Note: the PDK is modified. The flow below ran on IHP SG13G2 with a modified .lib file, in which the cells' delays, pin capacitances and power were randomly rescaled. The results are therefore not those of the original IHP SG13G2. The other PDK files (.lef, .gds, wire RC) are unchanged.

--- config.mk ---
export PLATFORM = ihp-sg13g2
export DESIGN_NAME = wb_pwm_timer_regs_flat
export DESIGN_NICKNAME = d
export VERILOG_FILES = /design/src/rtl/wb_pwm_timer_regs_if.sv /design/src/rtl/wb_pwm_timer_regs.sv /design/src/flat_wrapper.sv
export SDC_FILE = /design/constraint.sdc
export NUM_CORES = 1
export LEC_CHECK = 0
export BUFFER_PORTS_ARGS = -buffer_cell sg13g2_buf_2
export CAP_MARGIN = 30
export CORE_ASPECT_RATIO = 0.9
export CORE_UTILIZATION = 52
export CTS_BUF_LIST = sg13g2_buf_16
export CTS_CLUSTER_DIAMETER = 200
export DETAILED_ROUTE_END_ITERATION = 10
export GPL_ROUTABILITY_DRIVEN = 0
export LIB_FILES = /design/modified/sg13g2_stdcell_typ_1p20V_25C.lib
export PLACE_DENSITY = 0.81
export SYNTH_ARGS = -nofsm -noshare
export SYNTH_HDL_FRONTEND = slang
export SYNTH_SLANG_ARGS = --single-unit
--- constraint.sdc ---
create_clock -name i_wb_clk -period 1.87 [get_ports i_wb_clk]
set_clock_uncertainty 0.15 [all_clocks]
set_input_delay 0.0935 -clock i_wb_clk [delete_from_list [all_inputs] [get_ports i_wb_clk]]
set_output_delay 0.0935 -clock i_wb_clk [all_outputs]
set_load 0.02 [all_outputs]
--- src/rtl/wb_pwm_timer_regs_if.sv ---
// rtl/wb_pwm_timer_regs_if.sv - Wishbone classic bus bundle for the PWM/timer register file
interface wb_pwm_timer_regs_if #(
    parameter int DW = 16,
    parameter int AW = 2
);
    logic            i_wb_cyc;
    logic            i_wb_stb;
    logic            i_wb_we;
    logic [AW-1:0]   i_wb_adr;
    logic [DW-1:0]   i_wb_dat;
    logic [DW/8-1:0] i_wb_sel;
    logic [DW-1:0]   o_wb_dat;
    logic            o_wb_ack;

    modport master (
        output i_wb_cyc, i_wb_stb, i_wb_we, i_wb_adr, i_wb_dat, i_wb_sel,
        input  o_wb_dat, o_wb_ack
    );

    modport slave (
        input  i_wb_cyc, i_wb_stb, i_wb_we, i_wb_adr, i_wb_dat, i_wb_sel,
        output o_wb_dat, o_wb_ack
    );
endinterface

--- src/rtl/wb_pwm_timer_regs.sv ---
// rtl/wb_pwm_timer_regs.sv - Wishbone slave holding ctrl/divisor/period/duty registers of the PWM timer
module wb_pwm_timer_regs #(
    parameter int            DW      = 16,
    parameter int            AW      = 2,
    parameter logic [DW-1:0] DIV_RST = 16'd1
) (
    input  logic          i_wb_clk,
    input  logic          i_wb_rst,
    wb_pwm_timer_regs_if.slave wb,
    input  logic          i_irq_flag,
    output logic [7:0]    o_ctrl,
    output logic [DW-1:0] o_divisor,
    output logic [DW-1:0] o_period,
    output logic [DW-1:0] o_dc,
    output logic          o_irq
);
    localparam logic [AW-1:0] ADR_CTRL = AW'(0);
    localparam logic [AW-1:0] ADR_DIV  = AW'(1);
    localparam logic [AW-1:0] ADR_PER  = AW'(2);
    localparam logic [AW-1:0] ADR_DC   = AW'(3);

    typedef enum logic {
        IDLE = 1'b0,
        ACK  = 1'b1
    } state_t;

    state_t        r_state;
    logic          r_ack;
    logic [DW-1:0] r_rd_data;
    logic [7:0]    r_ctrl;
    logic [DW-1:0] r_divisor;
    logic [DW-1:0] r_period;
    logic [DW-1:0] r_dc;
    logic          r_irq_prev;

    logic          w_access;
    logic          w_wr;
    logic          w_irq_rise;
    logic [7:0]    w_ctrl_next;
    logic [DW-1:0] w_div_next;
    logic [DW-1:0] w_per_next;
    logic [DW-1:0] w_dc_next;
    logic [DW-1:0] w_rd_data;

    // Next-state values for every register: byte-lane merge, irq capture, self-clearing reset bit
    always_comb begin
        w_access   = wb.i_wb_cyc & wb.i_wb_stb & (r_state == IDLE);
        w_wr       = w_access & wb.i_wb_we;
        w_irq_rise = i_irq_flag & ~r_irq_prev;

        w_div_next = r_divisor;
        w_per_next = r_period;
        w_dc_next  = r_dc;
        for (int b = 0; b < DW/8; b++) begin
            if (w_wr && wb.i_wb_sel[b]) begin
                if (wb.i_wb_adr == ADR_DIV) w_div_next[b*8 +: 8] = wb.i_wb_dat[b*8 +: 8];
                if (wb.i_wb_adr == ADR_PER) w_per_next[b*8 +: 8] = wb.i_wb_dat[b*8 +: 8];
                if (wb.i_wb_adr == ADR_DC)  w_dc_next[b*8 +: 8]  = wb.i_wb_dat[b*8 +: 8];
            end
        end

        // Counter-reset bit lives for one cycle only; irq flag can only be cleared by software
        w_ctrl_next    = r_ctrl;
        w_ctrl_next[7] = 1'b0;
        if (w_wr && (wb.i_wb_adr == ADR_CTRL) && wb.i_wb_sel[0]) begin
            w_ctrl_next[4:0] = wb.i_wb_dat[4:0];
            w_ctrl_next[5]   = r_ctrl[5] & wb.i_wb_dat[5];
            w_ctrl_next[6]   = wb.i_wb_dat[6];
            w_ctrl_next[7]   = wb.i_wb_dat[7];
        end
        if (w_irq_rise) w_ctrl_next[5] = 1'b1;

        unique case (wb.i_wb_adr)
            ADR_CTRL: w_rd_data = {{(DW-8){1'b0}}, r_ctrl};
            ADR_DIV:  w_rd_data = r_divisor;
            ADR_PER:  w_rd_data = r_period;
            default:  w_rd_data = r_dc;
        endcase
    end

    // Handshake FSM plus all register state, cleared asynchronously
    always_ff @(posedge i_wb_clk or negedge i_wb_rst) begin
        if (!i_wb_rst) begin
            r_state    <= IDLE;
            r_ack      <= 1'b0;
            r_rd_data  <= '0;
            r_ctrl     <= '0;
            r_divisor  <= DIV_RST;
            r_period   <= '0;
            r_dc       <= '0;
            r_irq_prev <= 1'b0;
        end else begin
            r_irq_prev <= i_irq_flag;
            r_ctrl     <= w_ctrl_next;
            r_divisor  <= w_div_next;
            r_period   <= w_per_next;
            r_dc       <= w_dc_next;
            case (r_state)
                IDLE: begin
                    if (w_access) begin
                        r_ack   <= 1'b1;
                        r_state <= ACK;
                        if (!wb.i_wb_we) r_rd_data <= w_rd_data;
                    end
                end
                ACK: begin
                    r_ack   <= 1'b0;
                    r_state <= IDLE;
                end
                default: begin
                    r_ack   <= 1'b0;
                    r_state <= IDLE;
                end
            endcase
        end
    end

    assign wb.o_wb_dat = r_rd_data;
    assign wb.o_wb_ack = r_ack;
    assign o_ctrl      = r_ctrl;
    assign o_divisor   = r_divisor;
    assign o_period    = r_period;
    assign o_dc        = r_dc;
    assign o_irq       = r_ctrl[5] & r_ctrl[6];
endmodule

--- src/flat_wrapper.sv ---
// flat-port wrapper written by rule: the top's interface ports become plain ports
module wb_pwm_timer_regs_flat 
#(
    parameter int            DW      = 16,
    parameter int            AW      = 2,
    parameter logic [DW-1:0] DIV_RST = 16'd1
)
  (i_wb_clk, i_wb_rst, i_irq_flag, o_ctrl, o_divisor, o_period, o_dc, o_irq, wb_i_wb_cyc, wb_i_wb_stb, wb_i_wb_we, wb_i_wb_adr, wb_i_wb_dat, wb_i_wb_sel, wb_o_wb_dat, wb_o_wb_ack);
  wb_pwm_timer_regs_if #(.DW(DW), .AW(AW)) wb_i ();
  input  logic i_wb_clk;
  input  logic i_wb_rst;
  input  logic i_irq_flag;
  output logic [7:0] o_ctrl;
  output logic [DW-1:0] o_divisor;
  output logic [DW-1:0] o_period;
  output logic [DW-1:0] o_dc;
  output logic o_irq;
  input wire logic [$bits(wb_i.i_wb_cyc)-1:0] wb_i_wb_cyc;
  input wire logic [$bits(wb_i.i_wb_stb)-1:0] wb_i_wb_stb;
  input wire logic [$bits(wb_i.i_wb_we)-1:0] wb_i_wb_we;
  input wire logic [$bits(wb_i.i_wb_adr)-1:0] wb_i_wb_adr;
  input wire logic [$bits(wb_i.i_wb_dat)-1:0] wb_i_wb_dat;
  input wire logic [$bits(wb_i.i_wb_sel)-1:0] wb_i_wb_sel;
  output wire logic [$bits(wb_i.o_wb_dat)-1:0] wb_o_wb_dat;
  output wire logic [$bits(wb_i.o_wb_ack)-1:0] wb_o_wb_ack;
  assign wb_i.i_wb_cyc = wb_i_wb_cyc;
  assign wb_i.i_wb_stb = wb_i_wb_stb;
  assign wb_i.i_wb_we = wb_i_wb_we;
  assign wb_i.i_wb_adr = wb_i_wb_adr;
  assign wb_i.i_wb_dat = wb_i_wb_dat;
  assign wb_i.i_wb_sel = wb_i_wb_sel;
  assign wb_o_wb_dat = wb_i.o_wb_dat;
  assign wb_o_wb_ack = wb_i.o_wb_ack;
  wb_pwm_timer_regs #(.DW(DW), .AW(AW), .DIV_RST(DIV_RST)) u_core (.i_wb_clk(i_wb_clk), .i_wb_rst(i_wb_rst), .wb(wb_i), .i_irq_flag(i_irq_flag), .o_ctrl(o_ctrl), .o_divisor(o_divisor), .o_period(o_period), .o_dc(o_dc), .o_irq(o_irq));
endmodule
--- ihp-sg13g2_excerpts/config.mk ---
# Excerpt of ihp-sg13g2/config.mk
# A value set with ?= is a default, which the design's own settings replace.
export DONT_USE_CELLS += \
sg13g2_lgcp_1 \
sg13g2_sighold \
sg13g2_slgcp_1 \
sg13g2_dfrbp_2
export CORE_MARGIN ?= 17.5
export PLACE_DENSITY ?= 0.65
export MIN_ROUTING_LAYER    ?= Metal2
export MAX_ROUTING_LAYER    ?= Metal5
--- ihp-sg13g2_excerpts/tech.lef ---
# Excerpt of ihp-sg13g2/lef/sg13g2_tech.lef
LAYER Metal1
  TYPE ROUTING ;
  DIRECTION HORIZONTAL ;
  PITCH 0.42 ;
  WIDTH 0.16 ;
END Metal1
LAYER Metal2
  TYPE ROUTING ;
  DIRECTION VERTICAL ;
  PITCH 0.48 ;
  WIDTH 0.20 ;
END Metal2
LAYER Metal3
  TYPE ROUTING ;
  DIRECTION HORIZONTAL ;
  PITCH 0.42 ;
  WIDTH 0.20 ;
END Metal3
LAYER Metal4
  TYPE ROUTING ;
  DIRECTION VERTICAL ;
  PITCH 0.48 ;
  WIDTH 0.20 ;
END Metal4
LAYER Metal5
  TYPE ROUTING ;
  DIRECTION HORIZONTAL ;
  PITCH 0.42 ;
  WIDTH 0.20 ;
END Metal5
# Excerpt of ihp-sg13g2/lef/sg13g2_stdcell.lef
SITE CoreSite
  CLASS CORE ;
  SIZE 0.48 BY 3.78 ;
END CoreSite
--- ihp-sg13g2_excerpts/setRC.tcl ---
# Excerpt of ihp-sg13g2/setRC.tcl
# kohm/um and pF/um, for estimates until the routed wires are extracted.
set_layer_rc -layer Metal2 -resistance 2.53519E-03 -capacitance 1.69121E-04
set_layer_rc -layer Metal3 -resistance 1.54329E-03 -capacitance 1.82832E-04
set_layer_rc -layer Metal4 -resistance 6.31424E-04 -capacitance 1.66454E-04
set_layer_rc -layer Metal5 -resistance 6.84051E-04 -capacitance 8.57431E-05
set_wire_rc -signal -resistance 2.07259E-03 -capacitance 1.73072E-04
set_wire_rc -clock -resistance 2.48603E-03 -capacitance 1.44812E-04
--- ihp-sg13g2_excerpts/modified/cells.lib ---
/* modified .lib: these are not the original PDK's values */
/* An excerpt, not the whole library; the values are the modified ones that the flow read. It holds,
   for a selection of cell families, the type with the most instances after synthesis (run 1). It
   also covers part of the worst setup path after synthesis (run 1). Delay tables are given for some
   arcs of that path, cut to the rows and columns near its slews and loads. Where several tables fit
   an arc's edges, the slowest sets its delay; tables that set no delay on this path are left out.
   Further tables are examples, with their first few index points only. Other cells, attributes and
   tables are omitted. */
/* /design/modified/sg13g2_stdcell_typ_1p20V_25C.lib (modified) */
library (sg13g2_stdcell_typ_1p20V_25C) {
  delay_model : table_lookup;
  capacitive_load_unit (1,pf);
  leakage_power_unit : "1pW";
  time_unit : "1ns";
  voltage_unit : "1V";
  nom_voltage : 1.2;
  power_lut_template (POWER_7x7ds1) {
    variable_1 : input_transition_time;
    variable_2 : total_output_net_capacitance;
  }
  lu_table_template (TIMING_DELAY_7x7ds1) {
    variable_1 : input_net_transition;
    variable_2 : total_output_net_capacitance;
  }
  power_lut_template (passive_POWER_7x1ds1) {
    variable_1 : input_transition_time;
  }
  cell (sg13g2_a22oi_1) {
    area : 10.8486;
    cell_leakage_power : 274.953;
    pin (Y) {
      direction : "output";
      function : "!((A1*A2)+(B1*B2))";
      timing () {
        related_pin : "A1";
        timing_sense : negative_unate;
        timing_type : combinational;
        cell_rise (TIMING_DELAY_7x7ds1) {
          index_1 ("0.0186, 0.0966");
          index_2 ("0.001, 0.0234");
          values ( \
            "0.0638089, 0.218949", \
            "0.096793, 0.25825" \
          );
        }
      }
    }
    pin (A1) {
      direction : "input";
      capacitance : 0.00282429;
    }
    pin (A2) {
      direction : "input";
      capacitance : 0.00281708;
    }
    pin (B1) {
      direction : "input";
      capacitance : 0.00276446;
    }
    pin (B2) {
      direction : "input";
      capacitance : 0.002744;
    }
  }
  cell (sg13g2_and2_1) {
    area : 9.072;
    cell_leakage_power : 240.818;
    pin (X) {
      direction : "output";
      function : "(A*B)";
      timing () {
        related_pin : "A";
        timing_sense : positive_unate;
        timing_type : combinational;
        cell_rise (TIMING_DELAY_7x7ds1) {
          index_1 ("0.0186, 0.0966, 0.174");
          index_2 ("0.001, 0.0234, 0.039");
          values ( \
            "0.0908276, 0.185062, 0.244935", \
            "0.134927, 0.230496, 0.290265", \
            "0.163867, 0.260567, 0.320646" \
          );
        }
      }
    }
    pin (A) {
      direction : "input";
      capacitance : 0.00180522;
    }
    pin (B) {
      direction : "input";
      capacitance : 0.00180065;
    }
  }
  cell (sg13g2_buf_4) {
    area : 14.5152;
    cell_leakage_power : 556.634;
    pin (X) {
      direction : "output";
      function : "A";
      timing () {
        related_pin : "A";
        timing_sense : positive_unate;
        timing_type : combinational;
        cell_fall (TIMING_DELAY_7x7ds1) {
          index_1 ("0.0186, 0.0966");
          index_2 ("0.001, 0.0936");
          values ( \
            "0.0793046, 0.16084", \
            "0.126803, 0.20962" \
          );
        }
      }
    }
    pin (A) {
      direction : "input";
      capacitance : 0.00259151;
    }
  }
  cell (sg13g2_dfrbpq_1) {
    area : 48.9888;
    cell_leakage_power : 1138.45;
    pin (Q) {
      direction : "output";
      function : "IQ";
      timing () {
        related_pin : "CLK";
        timing_sense : non_unate;
        timing_type : rising_edge;
        cell_fall (TIMING_DELAY_7x7ds1) {
          index_1 ("0.0186, 0.0966");
          index_2 ("0.001, 0.0234");
          values ( \
            "0.214456, 0.290674", \
            "0.266733, 0.343126" \
          );
        }
      }
    }
    pin (CLK) {
      direction : "input";
      capacitance : 0.00199417;
      internal_power () {
        rise_power (passive_POWER_7x1ds1) {
          index_1 ("0.0186, 0.0966");
          values ( \
            "0.0127038, 0.0122596" \
          );
        }
      }
    }
    pin (D) {
      direction : "input";
      capacitance : 0.00102213;
    }
    pin (RESET_B) {
      direction : "input";
      capacitance : 0.0036624;
    }
    ff (IQ,IQN) {
      clear : "RESET_B'";
      clocked_on : "CLK";
      next_state : "D";
    }
  }
  cell (sg13g2_inv_1) {
    area : 5.4432;
    cell_leakage_power : 121.596;
    pin (Y) {
      direction : "output";
      function : "!(A)";
      timing () {
        related_pin : "A";
        timing_sense : negative_unate;
        timing_type : combinational;
        cell_rise (TIMING_DELAY_7x7ds1) {
          index_1 ("0.0186, 0.0966");
          index_2 ("0.001, 0.0234");
          values ( \
            "0.0257059, 0.106121", \
            "0.0497917, 0.159224" \
          );
        }
      }
    }
    pin (A) {
      direction : "input";
      capacitance : 0.00278143;
    }
  }
  cell (sg13g2_mux2_1) {
    area : 18.144;
    cell_leakage_power : 367.045;
    pin (X) {
      direction : "output";
      function : "(!S*A0)+(S*A1)";
      timing () {
        related_pin : "S";
        timing_sense : negative_unate;
        timing_type : combinational;
        when : "(A0 * !A1)";
        cell_fall (TIMING_DELAY_7x7ds1) {
          index_1 ("0.0186, 0.0966");
          index_2 ("0.001, 0.0234, 0.039");
          values ( \
            "0.19405, 0.286558, 0.337135", \
            "0.240789, 0.333196, 0.383944" \
          );
        }
      }
      internal_power () {
        related_pin : "S";
        rise_power (POWER_7x7ds1) {
          index_1 ("0.0186, 0.0966, 0.174");
          index_2 ("0.001, 0.0234");
          values ( \
            "0.00835063, 0.00870078", \
            "0.0082666, 0.00859899", \
            "0.00823789, 0.00850515" \
          );
        }
      }
    }
    pin (A0) {
      direction : "input";
      capacitance : 0.00283616;
    }
    pin (A1) {
      direction : "input";
      capacitance : 0.0029423;
    }
    pin (S) {
      direction : "input";
      capacitance : 0.00515132;
    }
  }
  cell (sg13g2_nand2_1) {
    area : 7.2576;
    cell_leakage_power : 155.179;
    pin (Y) {
      direction : "output";
      function : "!(A*B)";
    }
    pin (A) {
      direction : "input";
      capacitance : 0.00196243;
    }
    pin (B) {
      direction : "input";
      capacitance : 0.00202512;
    }
  }
  cell (sg13g2_nand3b_1) {
    area : 12.7008;
    pin (Y) {
      direction : "output";
      function : "!(!A_N*B*C)";
      timing () {
        related_pin : "A_N";
        timing_sense : positive_unate;
        timing_type : combinational;
        cell_fall (TIMING_DELAY_7x7ds1) {
          index_1 ("0.0186, 0.0966, 0.174");
          index_2 ("0.001, 0.0234, 0.039");
          values ( \
            "0.0753866, 0.211916, 0.304304", \
            "0.106632, 0.243181, 0.335833", \
            "0.125861, 0.262483, 0.355321" \
          );
        }
      }
    }
    pin (A_N) {
      direction : "input";
      capacitance : 0.00151134;
    }
    pin (B) {
      direction : "input";
      capacitance : 0.0020217;
    }
    pin (C) {
      direction : "input";
      capacitance : 0.00203309;
    }
  }
  cell (sg13g2_nor3_2) {
    area : 16.3296;
    cell_leakage_power : 525.559;
    pin (Y) {
      direction : "output";
      function : "!(A+B+C)";
    }
    pin (A) {
      direction : "input";
      capacitance : 0.00437736;
    }
    pin (B) {
      direction : "input";
      capacitance : 0.00437137;
    }
    pin (C) {
      direction : "input";
      capacitance : 0.00423461;
    }
  }
  cell (sg13g2_nor4_2) {
    area : 21.7728;
    pin (Y) {
      direction : "output";
      function : "!(A+B+C+D)";
      timing () {
        related_pin : "C";
        timing_sense : negative_unate;
        timing_type : combinational;
        cell_rise (TIMING_DELAY_7x7ds1) {
          index_1 ("0.0186, 0.0966");
          index_2 ("0.001, 0.0468");
          values ( \
            "0.129, 0.516773", \
            "0.162383, 0.553607" \
          );
        }
      }
    }
    pin (A) {
      direction : "input";
      capacitance : 0.00437675;
    }
    pin (B) {
      direction : "input";
      capacitance : 0.00434504;
    }
    pin (C) {
      direction : "input";
      capacitance : 0.00431077;
    }
    pin (D) {
      direction : "input";
      capacitance : 0.00420582;
    }
  }
  cell (sg13g2_o21ai_1) {
    area : 9.072;
    cell_leakage_power : 319.133;
    pin (Y) {
      direction : "output";
      function : "!((A1+A2)*B1)";
      timing () {
        related_pin : "A1";
        timing_sense : negative_unate;
        timing_type : combinational;
        cell_rise (TIMING_DELAY_7x7ds1) {
          index_1 ("0.0186, 0.0966, 0.174");
          index_2 ("0.001, 0.0234, 0.039");
          values ( \
            "0.0735256, 0.24599, 0.364082", \
            "0.104883, 0.281635, 0.400039", \
            "0.125272, 0.312142, 0.430979" \
          );
        }
      }
      internal_power () {
        related_pin : "B1";
        rise_power (POWER_7x7ds1) {
          index_1 ("0.0186, 0.0966");
          index_2 ("0.001, 0.0234");
          values ( \
            "0.00170888, 0.00222709", \
            "0.00155412, 0.00198893" \
          );
        }
      }
    }
    pin (A1) {
      direction : "input";
      capacitance : 0.00286582;
    }
    pin (A2) {
      direction : "input";
      capacitance : 0.00283951;
    }
    pin (B1) {
      direction : "input";
      capacitance : 0.00272819;
    }
  }
  cell (sg13g2_or4_1) {
    area : 14.5152;
    cell_leakage_power : 199.815;
    pin (X) {
      direction : "output";
      function : "(A+B+C+D)";
      timing () {
        related_pin : "A";
        timing_sense : positive_unate;
        timing_type : combinational;
        cell_rise (TIMING_DELAY_7x7ds1) {
          index_1 ("0.0186, 0.0966");
          index_2 ("0.001, 0.0234, 0.039");
          values ( \
            "0.0965965, 0.196183, 0.259368", \
            "0.158201, 0.257569, 0.320775" \
          );
        }
      }
    }
    pin (A) {
      direction : "input";
      capacitance : 0.00245846;
    }
    pin (B) {
      direction : "input";
      capacitance : 0.00237229;
    }
    pin (C) {
      direction : "input";
      capacitance : 0.00234117;
    }
    pin (D) {
      direction : "input";
      capacitance : 0.00226318;
    }
  }
}
(results with the modified .lib)
* Word-level counts from Yosys, hierarchy flattened
Index checks and enable logic that the tools add are counted.
** Operators by class
- Equality and inequality tests :: 4
- Bitwise gates (word level) :: 9
- Muxes and demuxes :: 7
- Reductions and logical operators :: 13
** Operators by type and width (count)
- case mux 16 bit (3 select lines) :: 1
- AND reduction 2 bit :: 6
- two-way mux 8 bit :: 1
- bitwise AND 1 bit :: 6
- == test 2 bit (second input constant) :: 2
- logical AND 1 bit :: 4
- case mux 1 bit (2 select lines) :: 2
- two-way mux 1 bit :: 3
- NOT 1 bit :: 3
- AND reduction 3 bit :: 1
- == test 2 x 1 -> 1 bit (second input constant) :: 1
- zero test 2 bit :: 1
- inequality test 2 x 1 -> 1 bit (second input constant) :: 1
- nonzero test 2 bit :: 1
** Word-level totals
- Bits in registers :: 75
- Output and inout port bits :: 74

* Logic depth before layout (Yosys ltp)
Gate-level depths: netlist (run 1).
- Word-level depth :: 7
- Gate-level depth with buffers :: 6

* Least setup slack after synthesis (run 1)
No wires, ideal clock.
- Path type :: flip-flop to flip-flop
- Start point :: register u_core.r_state
- End point :: register u_core.r_period[10], in the netlist u_core.o_period[10]
- Path slack :: 0.534 ns
- Stages on the path, launching flop included :: 6
- Data required time :: 1.544 ns
- Path buffers :: 2
- Arrival :: 1.010 ns
- Setup time :: 0.176 ns
- Path through :: dfrbpq_1 > nand3b_1 > buf_4 > nor4_2 > buf_8 > mux2_1
** On the way
- Cells in the longest elaborated chain, start to end :: 5
** Ends and longest elaborated chain
- start, declared :: RTL line wb_pwm_timer_regs.sv:27 : state_t r_state;
- start signal, assigned :: RTL line wb_pwm_timer_regs.sv:84 : r_state <= IDLE;
- start signal, assigned :: RTL line wb_pwm_timer_regs.sv:102 : r_state <= ACK;
- start signal, assigned :: RTL line wb_pwm_timer_regs.sv:108 : r_state <= IDLE;
- NOT 1 bit :: RTL line wb_pwm_timer_regs.sv:47 : w_access = wb.i_wb_cyc & wb.i_wb_stb & (r_state == IDLE);
- bitwise AND 1 bit :: RTL line wb_pwm_timer_regs.sv:47
- bitwise AND 1 bit :: RTL line wb_pwm_timer_regs.sv:48 : w_wr = w_access & wb.i_wb_we;
- logical AND 1 bit :: RTL line wb_pwm_timer_regs.sv:55 : if (w_wr && wb.i_wb_sel[b]) begin
- AND reduction 2 bit (no line)
- end signal, assigned :: RTL line wb_pwm_timer_regs.sv:96 : r_period <= w_per_next;
- end, declared :: RTL line wb_pwm_timer_regs.sv:32 : logic [DW-1:0] r_period;
No other way between the ends.
A chain may end at the register's enable or synchronous reset.

* Final worst setup path (run 1)
- Start point :: input wb_i_wb_cyc
- End point :: register u_core.r_dc[4], in the netlist u_core.o_dc[4]
** On the way
- Cells in the longest elaborated chain, start to end :: 5
** Ends and longest elaborated chain
- start, declared :: RTL line flat_wrapper.sv:18 : input wire logic [$bits(wb_i.i_wb_cyc)-1:0] wb_i_wb_cyc;
- bitwise AND 1 bit (2 in a row) :: RTL line wb_pwm_timer_regs.sv:47
- bitwise AND 1 bit :: RTL line wb_pwm_timer_regs.sv:48
- logical AND 1 bit :: RTL line wb_pwm_timer_regs.sv:55
- AND reduction 2 bit (no line)
- end signal, assigned :: RTL line wb_pwm_timer_regs.sv:97 : r_dc <= w_dc_next;
- end, declared :: RTL line wb_pwm_timer_regs.sv:33 : logic [DW-1:0] r_dc;
No other way between the ends.

* The excerpt's cells in the synthesized netlist (run 1)
** Cells by type
- dfrbpq_1 :: count 75, total area 3674.2 µm²
- mux2_1 :: count 70, total area 1270.1 µm²
- o21ai_1 :: count 17, total area 154.2 µm²
- a22oi_1 :: count 9, total area 97.6 µm²
- buf_4 :: count 8, total area 116.1 µm²
- inv_1 :: count 6, total area 32.7 µm²
- nor3_2 :: count 4, total area 65.3 µm²
- nand2_1 :: count 3, total area 21.8 µm²
- and2_1 :: count 2, total area 18.1 µm²
- nor4_2 :: count 1, total area 21.8 µm²
- or4_1 :: count 1, total area 14.5 µm²
- nand3b_1 :: count 1, total area 12.7 µm²
- types not in the excerpt (11) :: count 25, total area 499.0 µm²
- total :: count 222, total area 5998.1 µm²

* Cell delays on the worst setup path before layout (run 1)
No wires, ideal clock.
** Start of the path
- Path type :: flip-flop to flip-flop
- Launch clock arrival :: 0.0000 ns
** Arc by arc
- dfrbpq_1 :: pins CLK->Q, edges rise->fall, input transition 0.0000 ns, load capacitance 0.0084 pF, cell delay 0.2270 ns
- nand3b_1 :: pins A_N->Y, edges fall->fall, input transition 0.0495 ns, load capacitance 0.0025 pF, cell delay 0.0968 ns
- buf_4 :: pins A->X, edges fall->fall, input transition 0.0487 ns, load capacitance 0.0266 pF, cell delay 0.1204 ns
- nor4_2 :: pins C->Y, edges fall->rise, input transition 0.0456 ns, load capacitance 0.0061 pF, cell delay 0.1838 ns
- buf_8 :: pins A->X, edges rise->rise, input transition 0.1670 ns, load capacitance 0.0416 pF, cell delay 0.1684 ns
- mux2_1 :: pins S->X, edges rise->fall, input transition 0.0512 ns, load capacitance 0.0010 pF, cell delay 0.2137 ns
** End of the path
- Arrival :: 1.0101 ns
- Data required time :: 1.5437 ns
- Path slack :: 0.5335 ns

(results with the modified .lib)
==> qor.yml, run 1 <==
finish:
  nNetsFinal: 402
  multiInputGateArea_um2: 2050
  area_growth_pct: 34.0
  ff_latch_area_um2: 3670
  drive_above_1_share: 0.335
  fin_cells: 379
  antenna_cells: 0
  fillCellCount: 437
critical_path:
  required_ns: 1.78
  r2r-end: "u_core.o_dc[4]"
  r2r_start: "u_core.r_state"
  crit_path_end_kind: "flip-flop"
  crit_arrival_ns: 1.70
  worstSetupStartpointType: "input port"
  critPathKind: "in -> reg"
  reg2reg_depth: 5
  ff2ff_setup_slack_ns: 0.21
  crit_fanout: 8
yosys:
  syn_area_um2: 6000
  synth_compound_area_frac: 0.0435
  synth_comb_area_leader: "multiplexers"
  synth_seq_area_share: 0.613
  ys_warn_count: 1
  synthCells: 222
  syn_avg_cell_area_um2: 27.0
  synthDistinctLibCells: 23
  synth_nets: 248
  synthSimpleGateAreaFrac: 0.0363
  synth_xor_xnor_area_share: 0
  synthMuxAreaShare: 0.263
  yosys_register_bits: 75
die:
  core_area_um2: 11100
  rows: 26
  ios: 100
  die_h_um: 137
  nWellTaps: 0
  die_w_um: 148
  start_util: 0.541
  floorplan.die_area_um2: 20300
timing:
  relSlewSlack: 0.827
  period_share: 0.955
  drv_fanout: 1
  timing.fmax_mhz: 560
  tightest_slew_ns: 0.433
  slew_viol_final: 0
  setup_violations: 0
  whs_ns: 0.0113
  setup-tns-final_ns: 0
  fin_crit_ns: 1.79
  hold_viol: 0
drt:
  avgRoutedWirePerCell_um: 32.9
  wl_um: 12500
  wl_metal4_um: 157
  wl_metal2_um: 6980
  drtIter0Drc: 159
  drc: 0
  dr_wl_metal3_um: 5320
  ant_nets: 0
  vias_per_cell: 6.07
  dr.pass1.iters: 4
  num_vias: 2302
pwr:
  p_int_mw: 4.91
  seqPwrFrac: 0.530
  p_switching_uw: 896
  power.leakage_nw: 426
  pwr-share-clk: 0.338
  p_per_area_nw_per_um2: 723
  ir_drop_mv: 6.00
  p_sw_frac: 0.154
  combPwrFrac: 0.132
clocking:
  cts_buffers: 17
  clkSinkCount: 75
  cts-root-buf: "buf_16"
  clk_latency_ns: 0.24
  htreeDepth: 4
  clkTransAtPathRegs_ns: 0.03
  cts_tree: "done"
  cts_buffer_depth: 2
  postCtsSetupBuffers: 0
grt:
  grt_pass1_vias: 2509
  grt-ovfl-total: 0
  grt_pass1_wl_um: 18900
  antenna_found_initial: 0
  grt_max_degree: 17
  grt_usage: 0.0858
status:
  outcome: "finished, violations left"
  violations: "fanout limit"
hold_path:
  hold_path_end: "u_core.o_divisor[6]"
  whs_path_depth: 2
  hold_start: "wb_i_wb_dat[6]"
  min_path_type: "in -> reg"
run:
  maxCapViolCount: 0
placed_design:
  port_buffers: 99
  dp.cells: 338
  hpwl_um: 9190
[state kept, by name, summed over array words and instances, names as in the netlist]
name                flops
u_core.r_irq_prev       1
u_core.o_ctrl           8
u_core.o_divisor       16
u_core.wb.o_wb_ack      1
u_core.r_state          1
u_core.o_dc            16
u_core.wb.o_wb_dat     16
u_core.o_period        16
[cells by family after synthesis]
group           count (synthesis)
compound gates                 27
buf+inv                        23
flops                          75
mux                            78
simple gates                   19
[metal layers]
| metal | share of wire | vias up | global-route usage |
|---|---|---|---|
| Metal1 | - | 1196 | - |
| Metal4 | 0.013 | 0 | 0.00110 |
| Metal2 | 0.56 | 1070 | 0.218 |
| Metal5 | 0 | - | 0 |
| Metal3 | 0.43 | 36 | 0.133 |
[through the flow]
step / setup slack (ns) / util / area (um^2) / total power, mW
2_1_floorplan: 0.534 / - / 6000 / 3.47
3_5_place_dp: 0.185 / 0.624 / 6910 / 3.84
5_1_grt: -0.00378 / 0.725 / 8040 / 5.99
3_3_place_gp: 0.250 / 0.624 / 6910 / 3.82
4_1_cts: 0.0495 / 0.724 / 8020 / 5.84
6_report: 0.0849 / 0.725 / 8040 / 5.81
[area by class of cell]
| class | count | share of cell area |
|---|---|---|
| timing repair buffer | 152 | 0.184 |
| clock inverter | 5 | 0.00339 |
| multi-input combinational | 124 | 0.256 |
| sequential | 75 | 0.457 |
| clock buffer | 17 | 0.0960 |
| inverter | 6 | 0.00406 |
[repair_timing]
item | CTS | global route
hold endpoints to repair | 47 | 0
hold buffers | 19 | 0
resized for setup | 0 | 4
setup endpoints to repair | 0 | 27
[worst max-delay path: stages]
cell and delay, ns:
dlygate4sd3_1 0.44, buf_2 0.11, nand3b_1 0.21, buf_1 0.19, nor3_2 0.15, buf_4 0.22
mux2_1 0.27
[power by group through the flow]
stage          combinational [mW]  clock [mW]  sequential, mW
6_report                    0.765        1.96            3.08
5_1_grt                     0.823        2.06            3.11
4_1_cts                     0.776        1.99            3.08
3_5_place_dp                0.741           0            3.10
3_3_place_gp                0.727           0            3.09
2_1_floorplan               0.231           0            3.23
[layout by cell type (no fill, tap or decap), types with 2 or more instances in the layout]
cell type,count
buf_1,28
dfrbpq_1,75
nand2_1,3
mux4_1,8
nor2_1,2
and2_1,2
o21ai_1,17
buf_4,2
buf_2,103
inv_1,11
dlygate4sd3_1,19
buf_16,17
mux2_1,70
a22oi_1,9
nor3_2,4
[worst max-delay path by stage]
stage                         from             endpoint  slack (ns)
floorplan           u_core.r_state  u_core.o_period[10]        0.53
finish                 wb_i_wb_cyc       u_core.o_dc[4]        0.08
global placement    u_core.r_state   u_core.o_period[8]        0.25
detailed placement  u_core.r_state       u_core.o_dc[4]        0.19
CTS                    wb_i_wb_cyc       u_core.o_dc[4]        0.05
global route           wb_i_wb_cyc       u_core.o_dc[4]      -0.004
[synth_stat cells]
cell       n  area share
a21oi_1    1      0.0015
a22oi_1    9       0.016
and2_1     2      0.0030
buf_1      2      0.0024
buf_2      4      0.0060
buf_4      8       0.019
buf_8      3       0.012
dfrbpq_1  75        0.61
inv_1      6      0.0054
mux2_1    70        0.21
mux4_1     8       0.051
nand2_1    3      0.0036
nand2b_1   1      0.0015
nand3b_1   1      0.0021
nand4_1    1      0.0018
nor2_1     2      0.0024
nor2b_1    1      0.0015
nor3_2     4       0.011
nor4_1     1      0.0018
nor4_2     1      0.0036
o21ai_1   17       0.026
or2_1      1      0.0015
or4_1      1      0.0024
Note: power is estimated with default switching activity, not from simulation.
==> run 2: changes to the inputs <==
- CAP_MARGIN: 30 -> not set
- HOLD_SLACK_MARGIN: not set -> 0.08
- PLACE_DENSITY: 0.81 -> 0.82
(results with the modified .lib)
==> run 2 against run 1 <==
Cell count up 0.53%. Fmax grew 2.3%. Sequential cell count unchanged. Setup slack better by 0.040 ns. Highest routed layer unchanged. The flow still finishes with violations (fanout limit). Global-route usage fell by 0.078 points. Critical endpoint is now u_core.o_divisor[2].
==> qor.yml, run 2 (synthesis results as in run 1) <==
timing:
  tightest_slew_ns: 0.443
  timing.fmax_mhz: 573
  setup_violations: 0
  rsz0062_at_grt: "no"
  hold_viol: 0
  drv_fanout: 1
  period_share: 0.933
  slew_viol_final: 0
  fin_crit_ns: 1.75
  relSlewSlack: 0.823
  setup-tns-final_ns: 0
grt:
  antenna_found_initial: 0
  grt_pass1_wl_um: 18800
  grt_pass1_vias: 2493
  grt_max_degree: 17
  grt-ovfl-total: 0
  grt_usage: 0.0850
die:
  start_util: 0.541
  ios: 100
  die_h_um: 137
  core_area_um2: 11100
  nWellTaps: 0
  rows: 26
  die_w_um: 148
  floorplan.die_area_um2: 20300
critical_path:
  required_ns: 1.79
  ff2ff_setup_slack_ns: 0.24
  crit_arrival_ns: 1.67
  r2r-end: "u_core.o_divisor[2]"
  max_stage_delay_ns: 0.44
  critical_path.top_delay_family: "buffers and inverters"
  worstSetupStartpointType: "input port"
  reg2reg_depth: 5
  r2r_start: "u_core.r_state"
  cpMostUsedCell: "buf_2"
  crit_path_end_kind: "flip-flop"
  crit_fanout: 6
  crit_buf_inv: 4
  critPathKind: "in -> reg"
  critical_path.cell_chain: "dlygate4sd3_1 -> buf_2 -> nand3b_1 -> buf_1 -> nor3_2 -> buf_2 -> mux2_1"
  cp.depth: 7
  cpMaxStageDelayCell: "dlygate4sd3_1"
drt:
  drtIter0Drc: 117
  dr_wl_metal3_um: 5030
  dr.pass1.iters: 4
  wl_um: 12500
  drc: 0
  wl_metal4_um: 134
  vias_per_cell: 6.18
  num_vias: 2354
  ant_nets: 0
  avgRoutedWirePerCell_um: 32.7
  wl_metal2_um: 7300
clocking:
  clkSinkCount: 75
  cts_buffers: 17
  cts-root-buf: "buf_16"
  cts_buffer_depth: 2
  cts_tree: "done"
  htreeDepth: 4
  clkTransAtPathRegs_ns: 0.03
  clk_latency_ns: 0.24
finish:
  drive_above_1_share: 0.333
  final_cell_mix: "103 x buf_2, 75 x dfrbpq_1, 70 x mux2_1"
  layout_commonest_cell: "buf_2"
  area_growth_pct: 34.4
  antenna_cells: 0
  nNetsFinal: 404
placed_design:
  port_buffers: 99
  hpwl_um: 9120
pwr:
  power.leakage_nw: 426
  p_per_area_nw_per_um2: 723
  fin_total_pwr_mw: 5.83
  ir_drop_mv: 6.66
hold_path:
  hold_path_end: "u_core.o_divisor[1]"
  whs_path_depth: 4
  min_path_type: "in -> reg"
  hold_start: "wb_i_wb_sel[0]"
run:
  maxCapViolCount: 0
status:
  outcome: "finished, violations left"
  violations: "fanout limit"
[run 2: changes by cell type in the layout (fill, tap and decap cells not counted), sizes merged]
cell | previous run | this run
buf | 150 | 151
dlygate4sd3 | 19 | 20
[run 2: routing by layer]
layer / vias up / share of wire / GRT usage
Metal1: 1202 / - / -
Metal4: 0 / 0.011 / 0
Metal2: 1118 / 0.59 / 0.229
Metal3: 34 / 0.40 / 0.122
Metal5: - / 0 / 0
[run 2: worst max path at each step]
stage | startpoint | endpoint | slack (ns)
after floorplan | u_core.r_state | u_core.o_period[10] | 0.53
after CTS | wb_i_wb_stb | u_core.o_dc[9] | 0.04
final | wb_i_wb_cyc | u_core.o_divisor[2] | 0.12
after detailed placement | u_core.r_state | u_core.o_divisor[14] | 0.16
after global placement | u_core.r_state | u_core.o_divisor[14] | 0.24
after global routing | wb_i_wb_stb | u_core.o_ctrl[6] | 0.03
[run 2: metrics by stage]
stage          utilization  std cells  cell area [um^2]  worst slack [ns]  hold slack (ns)
2_1_floorplan            -        222              6000             0.534          -0.0117
3_3_place_gp         0.622        336              6900             0.243           0.0758
3_5_place_dp         0.622        336              6900             0.159           0.0763
4_1_cts              0.724        378              8030            0.0382            0.149
5_1_grt              0.727        381              8060            0.0271            0.172
6_report             0.727        381              8060             0.124            0.163
[run 2: final cells by class]
cell class	instances	area [um^2]
flip-flops and latches	75	3670
fillers	427	3030
multi-input cells	124	2050
repair buffers	154	1500
clock buffers	17	771
inverters	6	32.7
clock inverters	5	27.2
[run 2: worst reg2reg max path, stage delays in order (launching register included)]
cell and delay [ns]:
dfrbpq_1 0.26, nand3b_1 0.16, buf_1 0.15, nor3_2 0.22, buf_2 0.26, mux2_1 0.27
[run 2: power breakdown]
group          internal (mW)  switching (mW)
clock network           1.56           0.412
logic                  0.401           0.370
registers               2.95           0.136
total                   4.91           0.918
[run 2: repair_timing]
item                                    in CTS  in global routing
endpoints found under the setup margin       0                 28
hold buffers                                20                  0
gates resized for setup                      0                  3
setup buffers                                0                  3
endpoints found under the hold margin       59                  0
==> run 3: changes to the inputs <==
- CELL_PAD_IN_SITES_DETAIL_PLACEMENT: not set -> 1
- CELL_PAD_IN_SITES_GLOBAL_PLACEMENT: not set -> 1
- CORE_UTILIZATION: 52 -> 44
- PLACE_DENSITY: 0.82 -> 0.83
- SKIP_CTS_REPAIR_TIMING: not set -> 1
(results with the modified .lib)
==> run 3 against run 2 <==
The flow still finishes with violations (fanout limit). Utilization down 11 points. Via count decreased by 0.42%. Combinational power barely moved. Highest routed layer unchanged. Sequential share of layout area grew 0.27 points. Count of clock-buffer cells in the layout unchanged. Worst hold slack gained 0.025 ns. Non-clock buffer count down 5. Sequential cell count stayed put. Critical path type is now reg -> reg. Cell count fell by 1.3%. First-iteration DRC count up 3.4%. Setup slack better by 0.0095 ns. Register-to-register slack got worse by 0.11 ns.
==> qor.yml, run 3 (synthesis results as in run 1) <==
status:
  outcome: "finished, violations left"
  violations: "fanout limit"
hold_path:
  min_path_type: "in -> reg"
timing:
  fin_crit_ns: 1.74
  setup_violations: 0
  drv_fanout: 1
  hold_viol: 0
  rsz0062_at_grt: "no"
  timing.fmax_mhz: 576
  period_share: 0.928
  tightest_slew_ns: 0.442
  slew_viol_final: 0
  relSlewSlack: 0.824
  setup-tns-final_ns: 0
clocking:
  cts_buffer_depth: 2
  cts_tree: "done"
  cts_buffers: 17
  htreeDepth: 4
  clkTransAtPathRegs_ns: 0.03
  clkSinkCount: 75
  cts-root-buf: "buf_16"
  clk_latency_ns: 0.24
finish:
  drive_above_1_share: 0.338
  layout_commonest_cell: "buf_2"
  fillCellCount: 719
  nNetsFinal: 399
  utilization: 0.618
  multiInputGateArea_um2: 2050
  ff_latch_area_um2: 3670
  final_cell_mix: "105 x buf_2, 75 x dfrbpq_1, 70 x mux2_1"
  area_growth_pct: 33.6
  antenna_cells: 0
grt:
  grt_max_degree: 17
  antenna_found_initial: 0
  metal4_usage: 0
  grt_pass1_vias: 2548
  grt_pass1_wl_um: 19900
  grt_usage: 0.0793
  metal3_usage: 0.122
  grt-ovfl-total: 0
  grt_busiest_layer: "Metal2"
  grt_use_metal2: 0.203
drt:
  drc: 0
  wl_um: 13400
  avgRoutedWirePerCell_um: 35.7
  vias_per_cell: 6.23
  dr.pass1.iters: 4
  num_vias: 2344
  drtIter0Drc: 121
  ant_nets: 0
die:
  core_area_um2: 13000
  die_h_um: 146
  nWellTaps: 0
  start_util: 0.463
  die_w_um: 158
  rows: 28
  ios: 100
  floorplan.die_area_um2: 23000
critical_path:
  critPathKind: "reg -> reg"
  crit_fanout: 8
  worstSetupStartpointType: "flip-flop"
  crit_path_end_kind: "flip-flop"
  crit_arrival_ns: 1.65
  required_ns: 1.79
pwr:
  p_int_mw: 4.91
  p_per_area_nw_per_um2: 727
  p_sw_frac: 0.157
  p_switching_uw: 917
  seqPwrFrac: 0.529
  ir_drop_mv: 4.69
  power.leakage_nw: 536
  combPwrFrac: 0.133
  pwr-share-clk: 0.338
  fin_total_pwr_mw: 5.83
placed_design:
  hpwl_um: 10100
  port_buffers: 99
run:
  maxCapViolCount: 0
## run 3: changes by cell type in the layout (fill, tap and decap cells not counted), sizes merged
cell	before	now
buf	151	146
## run 3: layout make-up
class | count | share of cell area
inverters | 6 | 0.00408
multi-input cells | 124 | 0.256
flip-flops and latches | 75 | 0.459
repair buffers | 149 | 0.181
clock buffers | 17 | 0.0962
clock inverters | 5 | 0.00340
## run 3: worst paths after layout
check	to	slack (ns)	cells after the start	start
min	u_core.r_state	0.19	4	wb_i_wb_cyc
min reg2reg	u_core.wb.o_wb_dat[15]	0.23	2	u_core.wb.o_wb_dat[15]
max reg2reg	u_core.o_divisor[3]	0.13	5	u_core.r_state
max	u_core.o_divisor[3]	0.13	5	u_core.r_state
max in group asynchronous	u_core.wb.o_wb_dat[2]	0.49	4	i_wb_rst
min in group asynchronous	u_core.o_divisor[13]	0.47	2	i_wb_rst
## run 3: power groups by stage
| stage | clock network [mW] | logic (mW) | registers, mW |
|---|---|---|---|
| floorplan | 0 | 0.231 | 3.23 |
| global placement | 0 | 0.728 | 3.10 |
| detailed placement | 0 | 0.749 | 3.11 |
| CTS | 1.98 | 0.755 | 3.09 |
| global route | 2.05 | 0.830 | 3.12 |
| finish | 1.97 | 0.773 | 3.08 |
## run 3: layer usage
| metal | wire, um | part of all wire |
|---|---|---|
| Metal2 | 7590 | 0.57 |
| Metal4 | 168 | 0.013 |
| Metal3 | 5670 | 0.42 |
| Metal5 | 0 | 0 |
## run 3: per-stage QoR
| stage | hold WS, ns | setup slack (ns) | instance area (um^2) | std cells |
|---|---|---|---|---|
| global placement | 0.0734 | 0.232 | 6890 | 334 |
| detailed placement | 0.0811 | 0.161 | 6890 | 334 |
| global route | 0.203 | 0.0417 | 8010 | 376 |
| floorplan | -0.0117 | 0.534 | 6000 | 222 |
| finish | 0.188 | 0.134 | 8010 | 376 |
| CTS | -0.180 | 0.142 | 7690 | 356 |
## run 3: worst max-delay path, cell delays in order, from the launching register on
cell	delay [ns]
dfrbpq_1	0.26
nand3b_1	0.24
buf_1	0.21
nor3_2	0.16
buf_2	0.25
mux2_1	0.29
